<file path="config.mk">
export PLATFORM = asap7
export DESIGN_NAME = direction_buffer
export DESIGN_NICKNAME = d
export VERILOG_FILES = /design/src/rtl/snake_pkg.sv /design/src/rtl/key_debounce.sv /design/src/rtl/direction_buffer.sv
export SDC_FILE = /design/constraint.sdc
export NUM_CORES = 1
export LEC_CHECK = 0
export BUFFER_PORTS_ARGS = -buffer_cell BUFx4_ASAP7_75t_R
export CORE_ASPECT_RATIO = 1.2
export CORE_MARGIN = 2
export CORE_UTILIZATION = 55
export CORNER = BC
export CTS_CLUSTER_DIAMETER = 40
export CTS_CLUSTER_SIZE = 16
export DETAILED_ROUTE_END_ITERATION = 16
export GPL_TIMING_DRIVEN = 0
export MAX_ROUTING_LAYER = M5
export PLACE_DENSITY = 0.74
export SKIP_LAST_GASP = 1
export SLEW_MARGIN = 25
export SYNTH_ARGS = -nofsm -noshare
export SYNTH_HDL_FRONTEND = slang
export SYNTH_SLANG_ARGS = --single-unit
</file>
<file path="constraint.sdc">
# times in ps, capacitances in fF
create_clock -name clock -period 443 [get_ports clock]
set_clock_uncertainty 5 [all_clocks]
set_input_delay 88.6 -clock clock [delete_from_list [all_inputs] [get_ports clock]]
set_output_delay 88.6 -clock clock [all_outputs]
set_load 0.5 [all_outputs]
</file>
<file path="src/rtl/snake_pkg.sv">
// Shared encodings for the snake game: movement directions, game status,
// and the 180-degree reversal helper.
package snake_pkg;

  typedef enum logic [1:0] {
    DIR_UP    = 2'b00,
    DIR_RIGHT = 2'b01,
    DIR_DOWN  = 2'b10,
    DIR_LEFT  = 2'b11
  } dir_e;

  typedef enum logic [1:0] {
    PAUSED       = 2'b00,
    PLAYING      = 2'b01,
    DIE_FLASHING = 2'b10,
    INITIALIZING = 2'b11
  } status_e;

  // Largest supported queue; storage is sized to this so indices stay 2 bits.
  localparam int MAX_DEPTH = 4;

  function automatic logic [1:0] opposite(input logic [1:0] dir);
    return dir ^ 2'b10;
  endfunction

endpackage

</file>
<file path="src/rtl/key_debounce.sv">
// One button: 2-flop synchroniser, counter debouncer holding a stable level,
// and a one-cycle pulse on each accepted press (rising edge of stable).
module key_debounce #(
  parameter int DEBOUNCE_CYCLES = 1_000_000
) (
  input  logic clock,
  input  logic reset,
  input  logic button,
  output logic rise,
  output logic pulse
);

  localparam int CW = $clog2(DEBOUNCE_CYCLES);

  logic          sync1;
  logic          sync2;
  logic          stable;
  logic [CW-1:0] cnt;
  logic          toggle;

  // rise is the combinational "press accepted this edge", so the queue can
  // act on the same edge that pulse is registered.
  assign toggle = (sync2 != stable) && (cnt == CW'(DEBOUNCE_CYCLES - 1));
  assign rise   = toggle && !stable;

  // NOTE: sequential state uses non-blocking assignments so every flop
  // samples the pre-edge values, keeping the synchroniser chain two deep.
  always_ff @(posedge clock) begin
    if (reset) begin
      sync1  <= 1'b0;
      sync2  <= 1'b0;
      stable <= 1'b0;
      cnt    <= '0;
      pulse  <= 1'b0;
    end else begin
      sync1 <= button;
      sync2 <= sync1;
      pulse <= rise;
      if (sync2 == stable || toggle) cnt <= '0;
      else                           cnt <= cnt + 1'b1;
      if (toggle) stable <= ~stable;
    end
  end

endmodule

</file>
<file path="src/rtl/direction_buffer.sv">
// Debounces the four direction buttons and buffers accepted turns in a small
// queue that is drained one entry per snake step.
module direction_buffer
  import snake_pkg::*;
#(
  parameter int DEBOUNCE_CYCLES = 1_000_000,
  parameter int DEPTH           = 2
) (
  input  logic       clock,
  input  logic       reset,
  input  logic       up,
  input  logic       right,
  input  logic       down,
  input  logic       left,
  input  logic       step,
  input  logic [1:0] game_status,
  output logic [1:0] current_direction,
  output logic [1:0] next_direction,
  output logic [3:0] key_pulse,
  output logic [2:0] queue_count
);

  logic [3:0] buttons;
  logic [3:0] rise;

  // Bit index equals the direction encoding: up=0, right=1, down=2, left=3.
  assign buttons = {left, down, right, up};

  for (genvar i = 0; i < 4; i++) begin : g_key
    key_debounce #(.DEBOUNCE_CYCLES(DEBOUNCE_CYCLES)) u_key (
      .clock  (clock),
      .reset  (reset),
      .button (buttons[i]),
      .rise   (rise[i]),
      .pulse  (key_pulse[i])
    );
  end

  logic [1:0] mem   [MAX_DEPTH];
  logic [1:0] mem_n [MAX_DEPTH];
  logic [1:0] head, head_n;
  logic [2:0] count_n;
  logic [1:0] cur_n, next_n;
  logic [1:0] cand, ref_dir;
  logic       cand_valid, playing, accept;

  function automatic logic [1:0] wrap(input int idx);
    return 2'(idx % DEPTH);
  endfunction

  // NOTE: every signal driven here gets a default first, so no path leaves
  // one unassigned and no latch is inferred.
  always_comb begin
    mem_n   = mem;
    head_n  = head;
    count_n = queue_count;
    cur_n   = current_direction;

    cand_valid = |rise;
    cand       = DIR_UP;
    for (int i = 3; i >= 0; i--) begin
      if (rise[i]) cand = 2'(i);
    end

    ref_dir = (queue_count != 3'd0)
            ? mem[wrap(int'(head) + int'(queue_count) - 1)]
            : current_direction;
    playing = (status_e'(game_status) == PLAYING);
    // A full queue still accepts when a step frees the head slot this cycle.
    accept  = playing && cand_valid && (cand != ref_dir) &&
              (cand != opposite(ref_dir)) &&
              ((queue_count < 3'(DEPTH)) || step);

    if (status_e'(game_status) == INITIALIZING) begin
      head_n  = 2'd0;
      count_n = 3'd0;
      cur_n   = DIR_RIGHT;
    end else if (playing) begin
      if (step && queue_count != 3'd0) begin
        cur_n   = mem[head];
        head_n  = wrap(int'(head) + 1);
        count_n = queue_count - 3'd1;
      end
      if (accept) begin
        if (step && queue_count == 3'd0) begin
          cur_n = cand;
        end else begin
          mem_n[wrap(int'(head) + int'(queue_count))] = cand;
          count_n = count_n + 3'd1;
        end
      end
    end

    next_n = (count_n != 3'd0) ? mem_n[head_n] : cur_n;
  end

  always_ff @(posedge clock) begin
    if (reset) begin
      head              <= 2'd0;
      queue_count       <= 3'd0;
      current_direction <= DIR_RIGHT;
      next_direction    <= DIR_RIGHT;
    end else begin
      head              <= head_n;
      queue_count       <= count_n;
      current_direction <= cur_n;
      next_direction    <= next_n;
    end
  end

  // NOTE: queue storage has no reset; entries are only read below count,
  // which is reset, so stale contents are never observed.
  always_ff @(posedge clock) begin
    mem <= mem_n;
  end

endmodule

</file>
After elaboration in Yosys (flattened, before gate mapping)
Cells that the tools add are included.
{"block": "word_totals", "ff_bits": 113, "inputBits": 9, "out_inout_bits": 11, "word_cells": 140}
{"block": "op_classes", "addsub": 9, "n_lt_le_gt_ge": 6, "eq_ne": 16, "mux": 37, "bitwise": 12, "reduce_logical": 32}
{"operator": "$add A20 B1 Y20 const B", "n": 4}
{"operator": "$eq A20 B20 Y1 const B", "n": 4}
{"operator": "$mux W2", "n": 21}
{"operator": "$mux W8", "n": 4}
{"operator": "$sub A32 B2 Y32 const B", "n": 1}
{"operator": "$mux W3", "n": 7}
{"operator": "$logic_and A1 B1 Y1", "n": 15}
{"operator": "$bmux W2 S2", "n": 3}
{"operator": "$ge A3 B3 Y1 const B", "n": 4}
{"operator": "$not A2 Y3", "n": 4}
{"operator": "$bwmux W8", "n": 1}
{"operator": "$reduce_or A2 Y1", "n": 4}
{"operator": "$reduce_bool A3 Y1", "n": 2}
{"operator": "$logic_or A1 B1 Y1", "n": 5}
{"operator": "$not A1 Y1", "n": 5}
{"operator": "$add A2 B3 Y4", "n": 1}
{"operator": "$demux W2 S2", "n": 1}
{"operator": "$eq A1 B1 Y1", "n": 4}
{"operator": "$logic_not A1 Y1", "n": 4}
{"operator": "$ne A1 B1 Y1", "n": 4}
{"operator": "$ne A2 B2 Y1", "n": 2}
{"operator": "$reduce_or A4 Y1", "n": 1}
{"operator": "$add A3 B1 Y3 const B", "n": 1}
{"operator": "$logic_not A3 Y1", "n": 1}
{"operator": "other kinds (8)", "n": 9}

Logic depth before layout (Yosys ltp)
Gate-level depths: netlist (run 1).
{"block": "depth", "depth_word": 19, "ltp_mapped": 10, "mapped_depth_nobuf": 10}

Modules after synthesis
From an unflattened synthesis (run 1), not the netlist that was laid out.
{"block": "hier_totals", "hier_cells": 618, "hier_area_um2": 81.648}
{"mod": "key_debounce", "n_inst": 4, "cells_each": 117, "area_each_um2": 16.286, "seq_area_each_um2": 6.998}
{"mod": "direction_buffer", "n_inst": 1, "cells_each": 150, "area_each_um2": 16.505, "seq_area_each_um2": 3.791}

Worst setup path before layout (run 1)
OpenSTA, ideal clock, no wires.
{"block": "synth_path", "path_type": "reg-to-reg", "startpoint": "register g_key[2].u_key.cnt[0]", "endpoint": "register g_key[2].u_key.cnt[19]", "setup_time_ps": 14.9, "arrival_ps": 316.4, "required_ps": 423.1, "path_slack_ps": 106.7, "stages_incl_launch_ff": 11, "n_path_buf": 0, "synth_period_minus_slack_ps": 336.3, "cell_sequence": "DFFHQNx1 -> OR5x1 -> OR2x6 -> OR4x1 -> OR4x1 -> OR3x1 -> OR3x1 -> OR3x1 -> OR2x2 -> XNOR2x1 -> AND2x4"}
{"block": "synth_via", "elab_chain_len": 4, "elab_cells_between_ends": 5, "cone_classes": "1 x add/sub; 1 x eq/ne; 3 x reduce/logical"}
{"element": "from (decl)", "line": "key_debounce.sv:18", "source": "logic [CW-1:0] cnt;"}
{"element": "from (signal assigned)", "line": "key_debounce.sv:40", "source": "else cnt <= cnt + 1'b1;"}
{"element": "parallel branches: the longest is 4 deep, another holds $add A20 B1 Y20"}
Parallel ways; which one is timed is not known.
A chain may end at the register's enable or synchronous reset.

Final worst setup path (run 1)
Same ends and word-level chain as after synthesis.

==> results.py, run 1 <==
metrics = {
    "floorplan": {
        "start_util": 0.567,
        "pin_count": 20,
        "die_area_um2": 243,
        "die_w_um": 14.6,
        "die_height_um": 16.7,
        "core_region_area_um2": 130,
        "rows": 46,
    },
    "timing": {
        "hold_violations": 0,
        "max_slew.worst_pin.slew_ps": 52.6,
        "slew_headroom": 0.836,
        "period_needed_ps": 352,
        "rsz0062_at_grt": "no",
        "fin_crit_sh": 0.795,
        "hold_slack_ps": 27.2,
        "fmax_mhz": 2840,
        "finalSetupTns_ps": 0,
        "setup_viol": 0,
        "slew_viol_final": 0,
    },
    "clocking": {
        "cts_setup_buffers": 0,
        "ctsResizeCount": 0,
        "cts_buffers": 9,
        "cts_hold_buf": 0,
        "cts_tree": "done",
        "clkSlewWorstSetupHoldPaths_ps": 24,
        "htree_levels": 3,
        "cts-root-buf": "BUFx4",
        "clk_latency_ps": 50,
        "clock_path_buffers": 2,
        "clock_sinks": 109,
    },
    "job": {
        "maxCapViolations": 0,
    },
    "drt": {
        "drtIter0Drc": 76,
        "m3_length_um": 594,
        "avgViaCountPerCell": 6.62,
        "drtAntennaViolNets": 0,
        "drcViolationCount": 0,
        "wl_per_cell_um": 1.65,
        "m2_length_um": 475,
        "drt_first_pass_iters": 4,
        "wl_mm": 1.14,
        "vias": 4582,
        "m4_length_um": 52,
    },
    "worst_setup_path": {
        "cpMaxStageDelayCell": "DFFHQNx1",
        "worstSetupEndpointType": "register",
        "start_kind": "register",
        "required_ps": 481,
        "critPathKind": "register to register",
        "critPathMaxStageDelay_ps": 51,
        "crit_fanout": 6,
        "worst-endpoint-arrival_ps": 390,
        "crit_chain": "OR5x1 -> OR2x6 -> OR4x1 -> OR4x1 -> OR3x1 -> OR3x1 -> OR3x1 -> OR2x2 -> XNOR2x1 -> AND2x4",
        "path_common_cell": "OR3x1",
    },
    "grt": {
        "overflow": 0,
        "grt_max_degree": 18,
        "grt_pass1_wl_mm": 1.96,
        "first_global_vias": 4529,
        "grt_usage": 0.0764,
    },
    "power_and_ir_drop": {
        "p_per_area_nw_per_um2": 8270,
        "peakVddDrop_mv": 4.08,
        "p_leak_uw": 0.0521,
        "power_uw": 670,
    },
    "synth": {
        "synth_nets": 575,
        "synth_area_um2": 73.8,
        "ys_ff_latch": 109,
        "syn_inst": 566,
        "synth.avg_cell_area_um2": 0.130,
        "yosysSeqAreaShare": 0.431,
        "synthArstFlopShare": 0,
        "synth.distinct_cells": 30,
        "ys.warnings.count": 2,
        "synth-main-ff-cell": "DFFHQNx1",
    },
    "layout": {
        "final_common_cell": "DFFHQNx1",
        "multiInputGateArea_um2": 38.8,
        "final_nets": 604,
        "drive_above_1_share": 0.275,
        "final_cell_mix": "DFFHQNx1 (109), AND3x1 (82), NAND2x1 (78)",
        "seqCellArea_um2": 31.8,
        "n_antenna_cell": 0,
        "area_growth_syn_to_layout_pct": 9.73,
        "num-fill-cells": 695,
    },
    "placement": {
        "portBuffers": 18,
        "gpl.final_weighted_congestion": 0.608,
        "hpwlAfterDp_um": 866,
    },
    "run_status": {
        "outcome": "finished clean",
    },
    "min_path": {
        "hp-class": "register to register",
    },
}
==> per-stage QoR <==
stage	utilization	setup WS, ps	area (um2)	instances
finish	0.622	90.8	80.9	692
global route	0.622	83.3	80.9	692
CTS	0.622	93.3	80.9	692
detailed placement	0.602	91.0	78.3	676
global placement	0.602	93.1	78.3	676
floorplan	-	107	73.8	566
==> per-layer routing <==
metal | share of wire | GRT usage | vias to the layer above
M1 | - | - | 1967
M5 | 0.016 | 0.0133 | 0
M6 | 0 | - | 0
M7 | 0 | - | -
M4 | 0.046 | 0.0196 | 15
M2 | 0.42 | 0.127 | 2486
M3 | 0.52 | 0.124 | 114
==> Yosys cell counts (all sizes together) (2+ instances only) <==
cell	instances	area share
DFFHQN	109	0.43
AND3	82	0.097
NAND2	78	0.093
INV	46	0.027
AND2	41	0.049
OR2	32	0.039
OR3	28	0.033
NOR2	22	0.026
AND4	18	0.025
BUF	16	0.016
OA211	13	0.021
OAI21	12	0.019
XNOR2	11	0.025
OR4	10	0.014
AO21	9	0.011
XOR2	9	0.020
OA21	8	0.011
AND5	6	0.0095
OR5	5	0.0079
AO31	2	0.0063
AOI211	2	0.0047
NAND3	2	0.0043
OA31	2	0.0059
==> cell type report <==
class / count / share of cell area
Inverter: 46 / 0.0250
Clock buffer: 15 / 0.0313
Sequential cell: 109 / 0.393
Timing Repair Buffer: 18 / 0.0227
Clock inverter: 1 / 0.00144
Tap cell: 92 / 0.0331
Multi-Input combinational cell: 395 / 0.479
Buffer: 16 / 0.0144
==> power breakdown <==
part | switching, uW | internal [uW]
Sequential | 1.49 | 369
Clock | 128 | 155
Combinational | 9.07 | 7.26
Total | 139 | 531
==> kinds of logic after synthesis <==
logic type	share of synthesized area
compound gates	0.0834
simple gates	0.398
xor+xnor	0.0443
flops	0.431
buf+inv	0.0433
==> worst paths after layout <==
kind                                                       start                                 to  slack, ps  depth (start not counted)
worst min-delay path             g_key[3].u_key.sync1$_SDFF_PP0_    g_key[3].u_key.sync2$_SDFF_PP0_         27                          1
worst max register to register  g_key[2].u_key.cnt[0]$_SDFF_PP0_  g_key[2].u_key.cnt[19]$_SDFF_PP0_         91                         10
worst max-delay path            g_key[2].u_key.cnt[0]$_SDFF_PP0_  g_key[2].u_key.cnt[19]$_SDFF_PP0_         91                         10
worst min register to register   g_key[3].u_key.sync1$_SDFF_PP0_    g_key[3].u_key.sync2$_SDFF_PP0_         27                          1
==> registers in the layout, summed over array words and instances (netlist names) <==
register and cells:
next_direction 2, g_key.u_key.sync2 4, queue_count 3, g_key.u_key.stable 4, head 2, g_key.u_key.pulse 4, mem 4, g_key.u_key.cnt 80
g_key.u_key.sync1 4, current_direction 2
==> worst max-delay path: cells and delay by family, from the launching register on <==
kind          cells  cell delay (ps)
flops             1               51
xor+xnor          1               10
simple gates      9              275
Note: power is estimated with default switching activity, not from simulation.
==> run 2: changes to the inputs <==
- PLACE_DENSITY: 0.74 -> 0.77
- clock period: 443 -> 290 ps (I/O delays scaled with it)
==> run 2 against run 1 <==
Effect of this change:
- non-clock buffer count rose by 67
- clock power rose by 46%
- largest power group unchanged
- critical endpoint is now g_key[3].u_key.cnt[19]$_SDFF_PP0_
- critical path depth did not move
- power rose by 50%
- critical path type unchanged
- design area rose by 7.7%
- maximum frequency rose by 13%
- sequential power rose by 53%
- global-route usage rose by 0.51 points
- largest cell class unchanged
- first-iteration DRC count rose by 33%
- worst setup slack got worse by 110 ps
- the run now ends with negative setup slack unresolved
==> results.py, run 2 (same netlist as run 1, synthesis figures left out) <==
metrics = {
    "run_status": {
        "outcome": "finished with violations",
        "failed_checks": "negative setup slack",
    },
    "layout": {
        "final_cell_mix": "DFFHQNx1 (108), AND3x1 (80), NAND2x1 (78)",
        "drive_above_1_share": 0.363,
        "largest_reg_flops": 80,
        "fin_area_um2": 87.2,
        "top_register": "g_key.u_key.cnt",
        "num-fill-cells": 640,
        "final_nets": 671,
        "area_growth_syn_to_layout_pct": 18.2,
        "final_common_cell": "DFFHQNx1",
        "fin_util": 0.670,
        "multiInputGateArea_um2": 39.4,
        "n_antenna_cell": 0,
        "seqCellArea_um2": 31.8,
    },
    "timing": {
        "slew_viol_final": 0,
        "hold_slack_ps": 17.0,
        "finalSetupTns_ps": -84.6,
        "rsz0062_at_grt": "yes",
        "hold_violations": 0,
        "slew_headroom": 0.851,
        "period_needed_ps": 311,
        "max_slew.worst_pin.slew_ps": 47.7,
        "setup_viol": 6,
        "setup_slack_ps": -21.1,
        "fin_crit_sh": 1.07,
        "fmax_mhz": 3210,
    },
    "drt": {
        "drt_first_pass_iters": 4,
        "vias": 4997,
        "wl_per_cell_um": 1.67,
        "drcViolationCount": 0,
        "drtAntennaViolNets": 0,
        "avgViaCountPerCell": 6.58,
        "wl_mm": 1.27,
        "drtIter0Drc": 101,
    },
    "worst_setup_path": {
        "cpMaxStageDelayCell": "DFFHQNx2",
        "path_buf_inv": 0,
        "start_kind": "register",
        "critPathMaxStageDelay_ps": 50,
        "required_ps": 329,
        "crit_chain": "OR5x1 -> OR2x2 -> OR4x1 -> OR4x1 -> OR3x1 -> OR3x1 -> OR3x1 -> OR2x2 -> XNOR2x1 -> AND2x2",
        "worstSetupEndpointType": "register",
        "crit_fanout": 5,
        "path_common_cell": "OR3x1",
        "critPathKind": "register to register",
        "worst-endpoint-arrival_ps": 350,
        "path_delay_family": "simple AND/OR/NAND/NOR gates",
    },
    "placement": {
        "portBuffers": 18,
        "hpwlAfterDp_um": 857,
        "gpl.final_weighted_congestion": 0.596,
        "place_area_um2": 78.3,
    },
    "grt": {
        "grt_usage": 0.0815,
        "grt_pass1_wl_mm": 2.09,
        "first_global_vias": 4750,
        "grt_max_degree": 19,
        "overflow": 0,
    },
    "floorplan": {
        "rows": 46,
        "die_w_um": 14.6,
        "die_area_um2": 243,
        "pin_count": 20,
        "start_util": 0.567,
        "core_region_area_um2": 130,
        "die_height_um": 16.7,
    },
    "clocking": {
        "cts-root-buf": "BUFx4",
        "clkSlewWorstSetupHoldPaths_ps": 24,
        "clock_sinks": 109,
        "clock_path_buffers": 2,
        "cts_tree": "done",
        "clk_latency_ps": 51,
        "htree_levels": 3,
        "cts_hold_buf": 0,
        "cts_buffers": 9,
    },
    "power_and_ir_drop": {
        "p_leak_uw": 0.0623,
        "peakVddDrop_mv": 8.89,
        "power_uw": 1000,
        "p_per_area_nw_per_um2": 11500,
    },
    "job": {
        "maxCapViolations": 0,
    },
    "min_path": {
        "hp-class": "input port to register",
    },
}
-- run 2: final timing paths --
kind,start,to,slack [ps],cells past startpoint
max,g_key[3].u_key.cnt[0]$_SDFF_PP0_,g_key[3].u_key.cnt[19]$_SDFF_PP0_,-21,10
min,left,g_key[3].u_key.sync1$_SDFF_PP0_,17,2
max reg2reg,g_key[3].u_key.cnt[0]$_SDFF_PP0_,g_key[3].u_key.cnt[19]$_SDFF_PP0_,-21,10
min reg2reg,g_key[2].u_key.sync1$_SDFF_PP0_,g_key[2].u_key.sync2$_SDFF_PP0_,26,1
-- run 2: area by class of cell --
class	instances	share of cell area
clock buffer	13	0.0246
buffer	16	0.0134
sequential	109	0.365
inverter	46	0.0232
tap	92	0.0308
multi-input combinational	395	0.451
clock inverter	3	0.00385
timing repair buffer	85	0.0883
-- run 2: per-layer routing --
layer,global-route usage,up-vias,wire (um)
M1,-,2101,-
M2,0.132,2696,490
M3,0.135,174,684
M4,0.0165,26,61
M5,0.0185,0,30
M6,-,0,0
M7,-,-,0
-- run 2: metrics by stage --
step | std cells | setup slack [ps]
after floorplan | 566 | -38.4
after global routing | 759 | -28.0
after CTS | 737 | -23.5
after global placement | 676 | -51.6
final | 759 | -21.1
after detailed placement | 676 | -56.0
-- run 2: power by group --
group / internal [uW] / switching (uW)
Clock: 207 / 204
Combinational: 12.0 / 14.7
Sequential: 564 / 1.60
-- run 2: timing repair --
action / CTS / global route
pin swaps: 33 / 36
hold endpoints to repair: 0 / 0
endpoints found under the setup margin: 20 / 15
setup buffers: 45 / 22
resized for setup: 8 / 5
==> run 3: changes to the inputs <==
- PLACE_DENSITY: 0.77 -> 0.74
==> run 3 against run 2 <==
Effect of this change:
- the flow still finishes with violations (negative setup slack)
- core utilization increased by 0.21 points
- clock power shrank 27%
- critical path depth increased by 2
- power decreased by 11%
- via count up 1.2%
- maximum frequency about the same
- global-route usage down 0.13 points
- non-clock buffer count increased by 12
- die area did not move
- worst hold slack improved by 0.26 ps
- wire length fell by 2.8%
- sequential cell count unchanged
- largest power group unchanged
- highest routed layer unchanged
==> results.py, run 3 (same netlist as run 1, synthesis figures left out) <==
metrics = {
    "clocking": {
        "cts_buffers": 9,
        "cts_hold_buf": 0,
        "htree_levels": 3,
        "cts-root-buf": "BUFx4",
        "cts_tree": "done",
        "clock_sinks": 109,
        "clk_latency_ps": 50,
        "clkSlewWorstSetupHoldPaths_ps": 23,
        "clock_path_buffers": 2,
    },
    "drt": {
        "drtAntennaViolNets": 0,
        "drcViolationCount": 0,
        "drtIter0Drc": 110,
        "wl_per_cell_um": 1.60,
        "wl_mm": 1.23,
        "avgViaCountPerCell": 6.56,
        "drt_first_pass_iters": 4,
        "vias": 5059,
    },
    "grt": {
        "grt_pass1_wl_mm": 2.06,
        "overflow": 0,
        "first_global_vias": 4827,
        "grt_max_degree": 19,
        "grt_usage": 0.0803,
    },
    "run_status": {
        "outcome": "finished with violations",
        "failed_checks": "negative setup slack",
    },
    "worst_setup_path": {
        "critPathKind": "register to register",
        "worst-endpoint-arrival_ps": 357,
        "rr_worst_depth": 12,
        "crit_fanout": 7,
        "worstSetupEndpointType": "register",
        "required_ps": 336,
        "start_kind": "register",
        "r2r_setup_slack_ps": -21,
    },
    "layout": {
        "fin_util": 0.672,
        "largest_reg_flops": 80,
        "final_common_cell": "DFFHQNx1",
        "drive_above_1_share": 0.374,
        "final_nets": 683,
        "area_growth_syn_to_layout_pct": 18.6,
        "final_cell_mix": "DFFHQNx1 (109), AND3x1 (80), BUFx3 (79)",
        "n_antenna_cell": 0,
        "top_register": "g_key.u_key.cnt",
        "num-fill-cells": 708,
    },
    "timing": {
        "slew_headroom": 0.848,
        "fin_crit_sh": 1.07,
        "period_needed_ps": 311,
        "max_slew.worst_pin.slew_ps": 48.5,
        "setup_slack_ps": -21.1,
        "hold_violations": 0,
        "fmax_mhz": 3210,
        "setup_viol": 7,
        "rsz0062_at_grt": "yes",
        "slew_viol_final": 0,
    },
    "floorplan": {
        "start_util": 0.567,
        "rows": 46,
        "die_area_um2": 243,
        "pin_count": 20,
        "die_height_um": 16.7,
        "die_w_um": 14.6,
        "core_region_area_um2": 130,
    },
    "power_and_ir_drop": {
        "power_uw": 894,
        "peakVddDrop_mv": 4.79,
        "p_per_area_nw_per_um2": 10200,
        "p_leak_uw": 0.0631,
    },
    "placement": {
        "portBuffers": 18,
        "gpl.final_weighted_congestion": 0.606,
        "hpwlAfterDp_um": 835,
    },
    "min_path": {
        "hp-class": "input port to register",
        "whs_path_depth": 2,
    },
    "job": {
        "maxCapViolations": 0,
    },
}
## run 3: cell count changes in the layout (fill, tap and decap cells not counted), sizes merged
cell	before	now
CKINVDC	0	1
BUF	114	123
INV	49	51
## run 3: layout make-up
type / count / area (um2) / area share
sequential: 109 / 31.8 / 0.363
tap: 92 / 2.68 / 0.0307
inverter: 46 / 2.03 / 0.0232
clock inverter: 6 / 0.773 / 0.00883
multi-input combinational: 395 / 39.3 / 0.449
buffer: 16 / 1.17 / 0.0133
clock buffer: 10 / 1.04 / 0.0118
timing repair buffer: 97 / 8.75 / 0.100
## run 3: timing repair
action,in CTS,in global routing
pin swaps,38,33
gates resized for setup,7,5
endpoints found under the setup margin,20,14
setup buffers,51,29
## run 3: per-layer routing
layer	track usage	vias to the layer above	wire length, um
M7	-	-	0
M6	-	0	0
M5	0.0200	0	28
M4	0.0149	26	58
M3	0.134	153	658
M2	0.129	2756	485
M1	-	2124	-
## run 3: through the flow
step	setup TNS [ps]	hold WS, ps	setup slack [ps]	cells	area (um2)
2_1_floorplan	-306	27.8	-38.4	566	73.8
3_3_place_gp	-517	28.2	-54.2	676	78.3
3_5_place_dp	-545	28.6	-54.8	676	78.3
4_1_cts	-61.9	15.7	-17.2	743	84.8
5_1_grt	-101	13.8	-24.5	771	87.5
6_report	-58.8	17.3	-21.1	771	87.5
## run 3: power breakdown
part           total [uW]  switching [uW]  internal [uW]  leakage (uW)
sequential            566            1.46            564        0.0179
combinational        27.3            15.0           12.2        0.0440
clock                 302             202           99.2       0.00120
total                 894             219            675        0.0631
## run 3: path summary, 6_finish.rpt
path | from | to
worst max-delay path | g_key[0].u_key.cnt[3]$_SDFF_PP0_ | next_direction[0]$_SDFF_PP1_
worst min-delay path | right | g_key[1].u_key.sync1$_SDFF_PP0_
worst max register to register | g_key[0].u_key.cnt[3]$_SDFF_PP0_ | next_direction[0]$_SDFF_PP1_
worst min register to register | g_key[3].u_key.sync1$_SDFF_PP0_ | g_key[3].u_key.sync2$_SDFF_PP0_
## run 3: worst max-delay path, cell delays in order (launching register included)
cell	delay, ps
DFFHQNx1	45
OR5x1	39
BUFx3	19
NOR2x2	8
AND4x2	31
AND3x4	23
OA31x2	30
BUFx3	17
NAND2x2	7
OR4x1	25
OA211x2	30
AO31x2	14
AO21x1	15
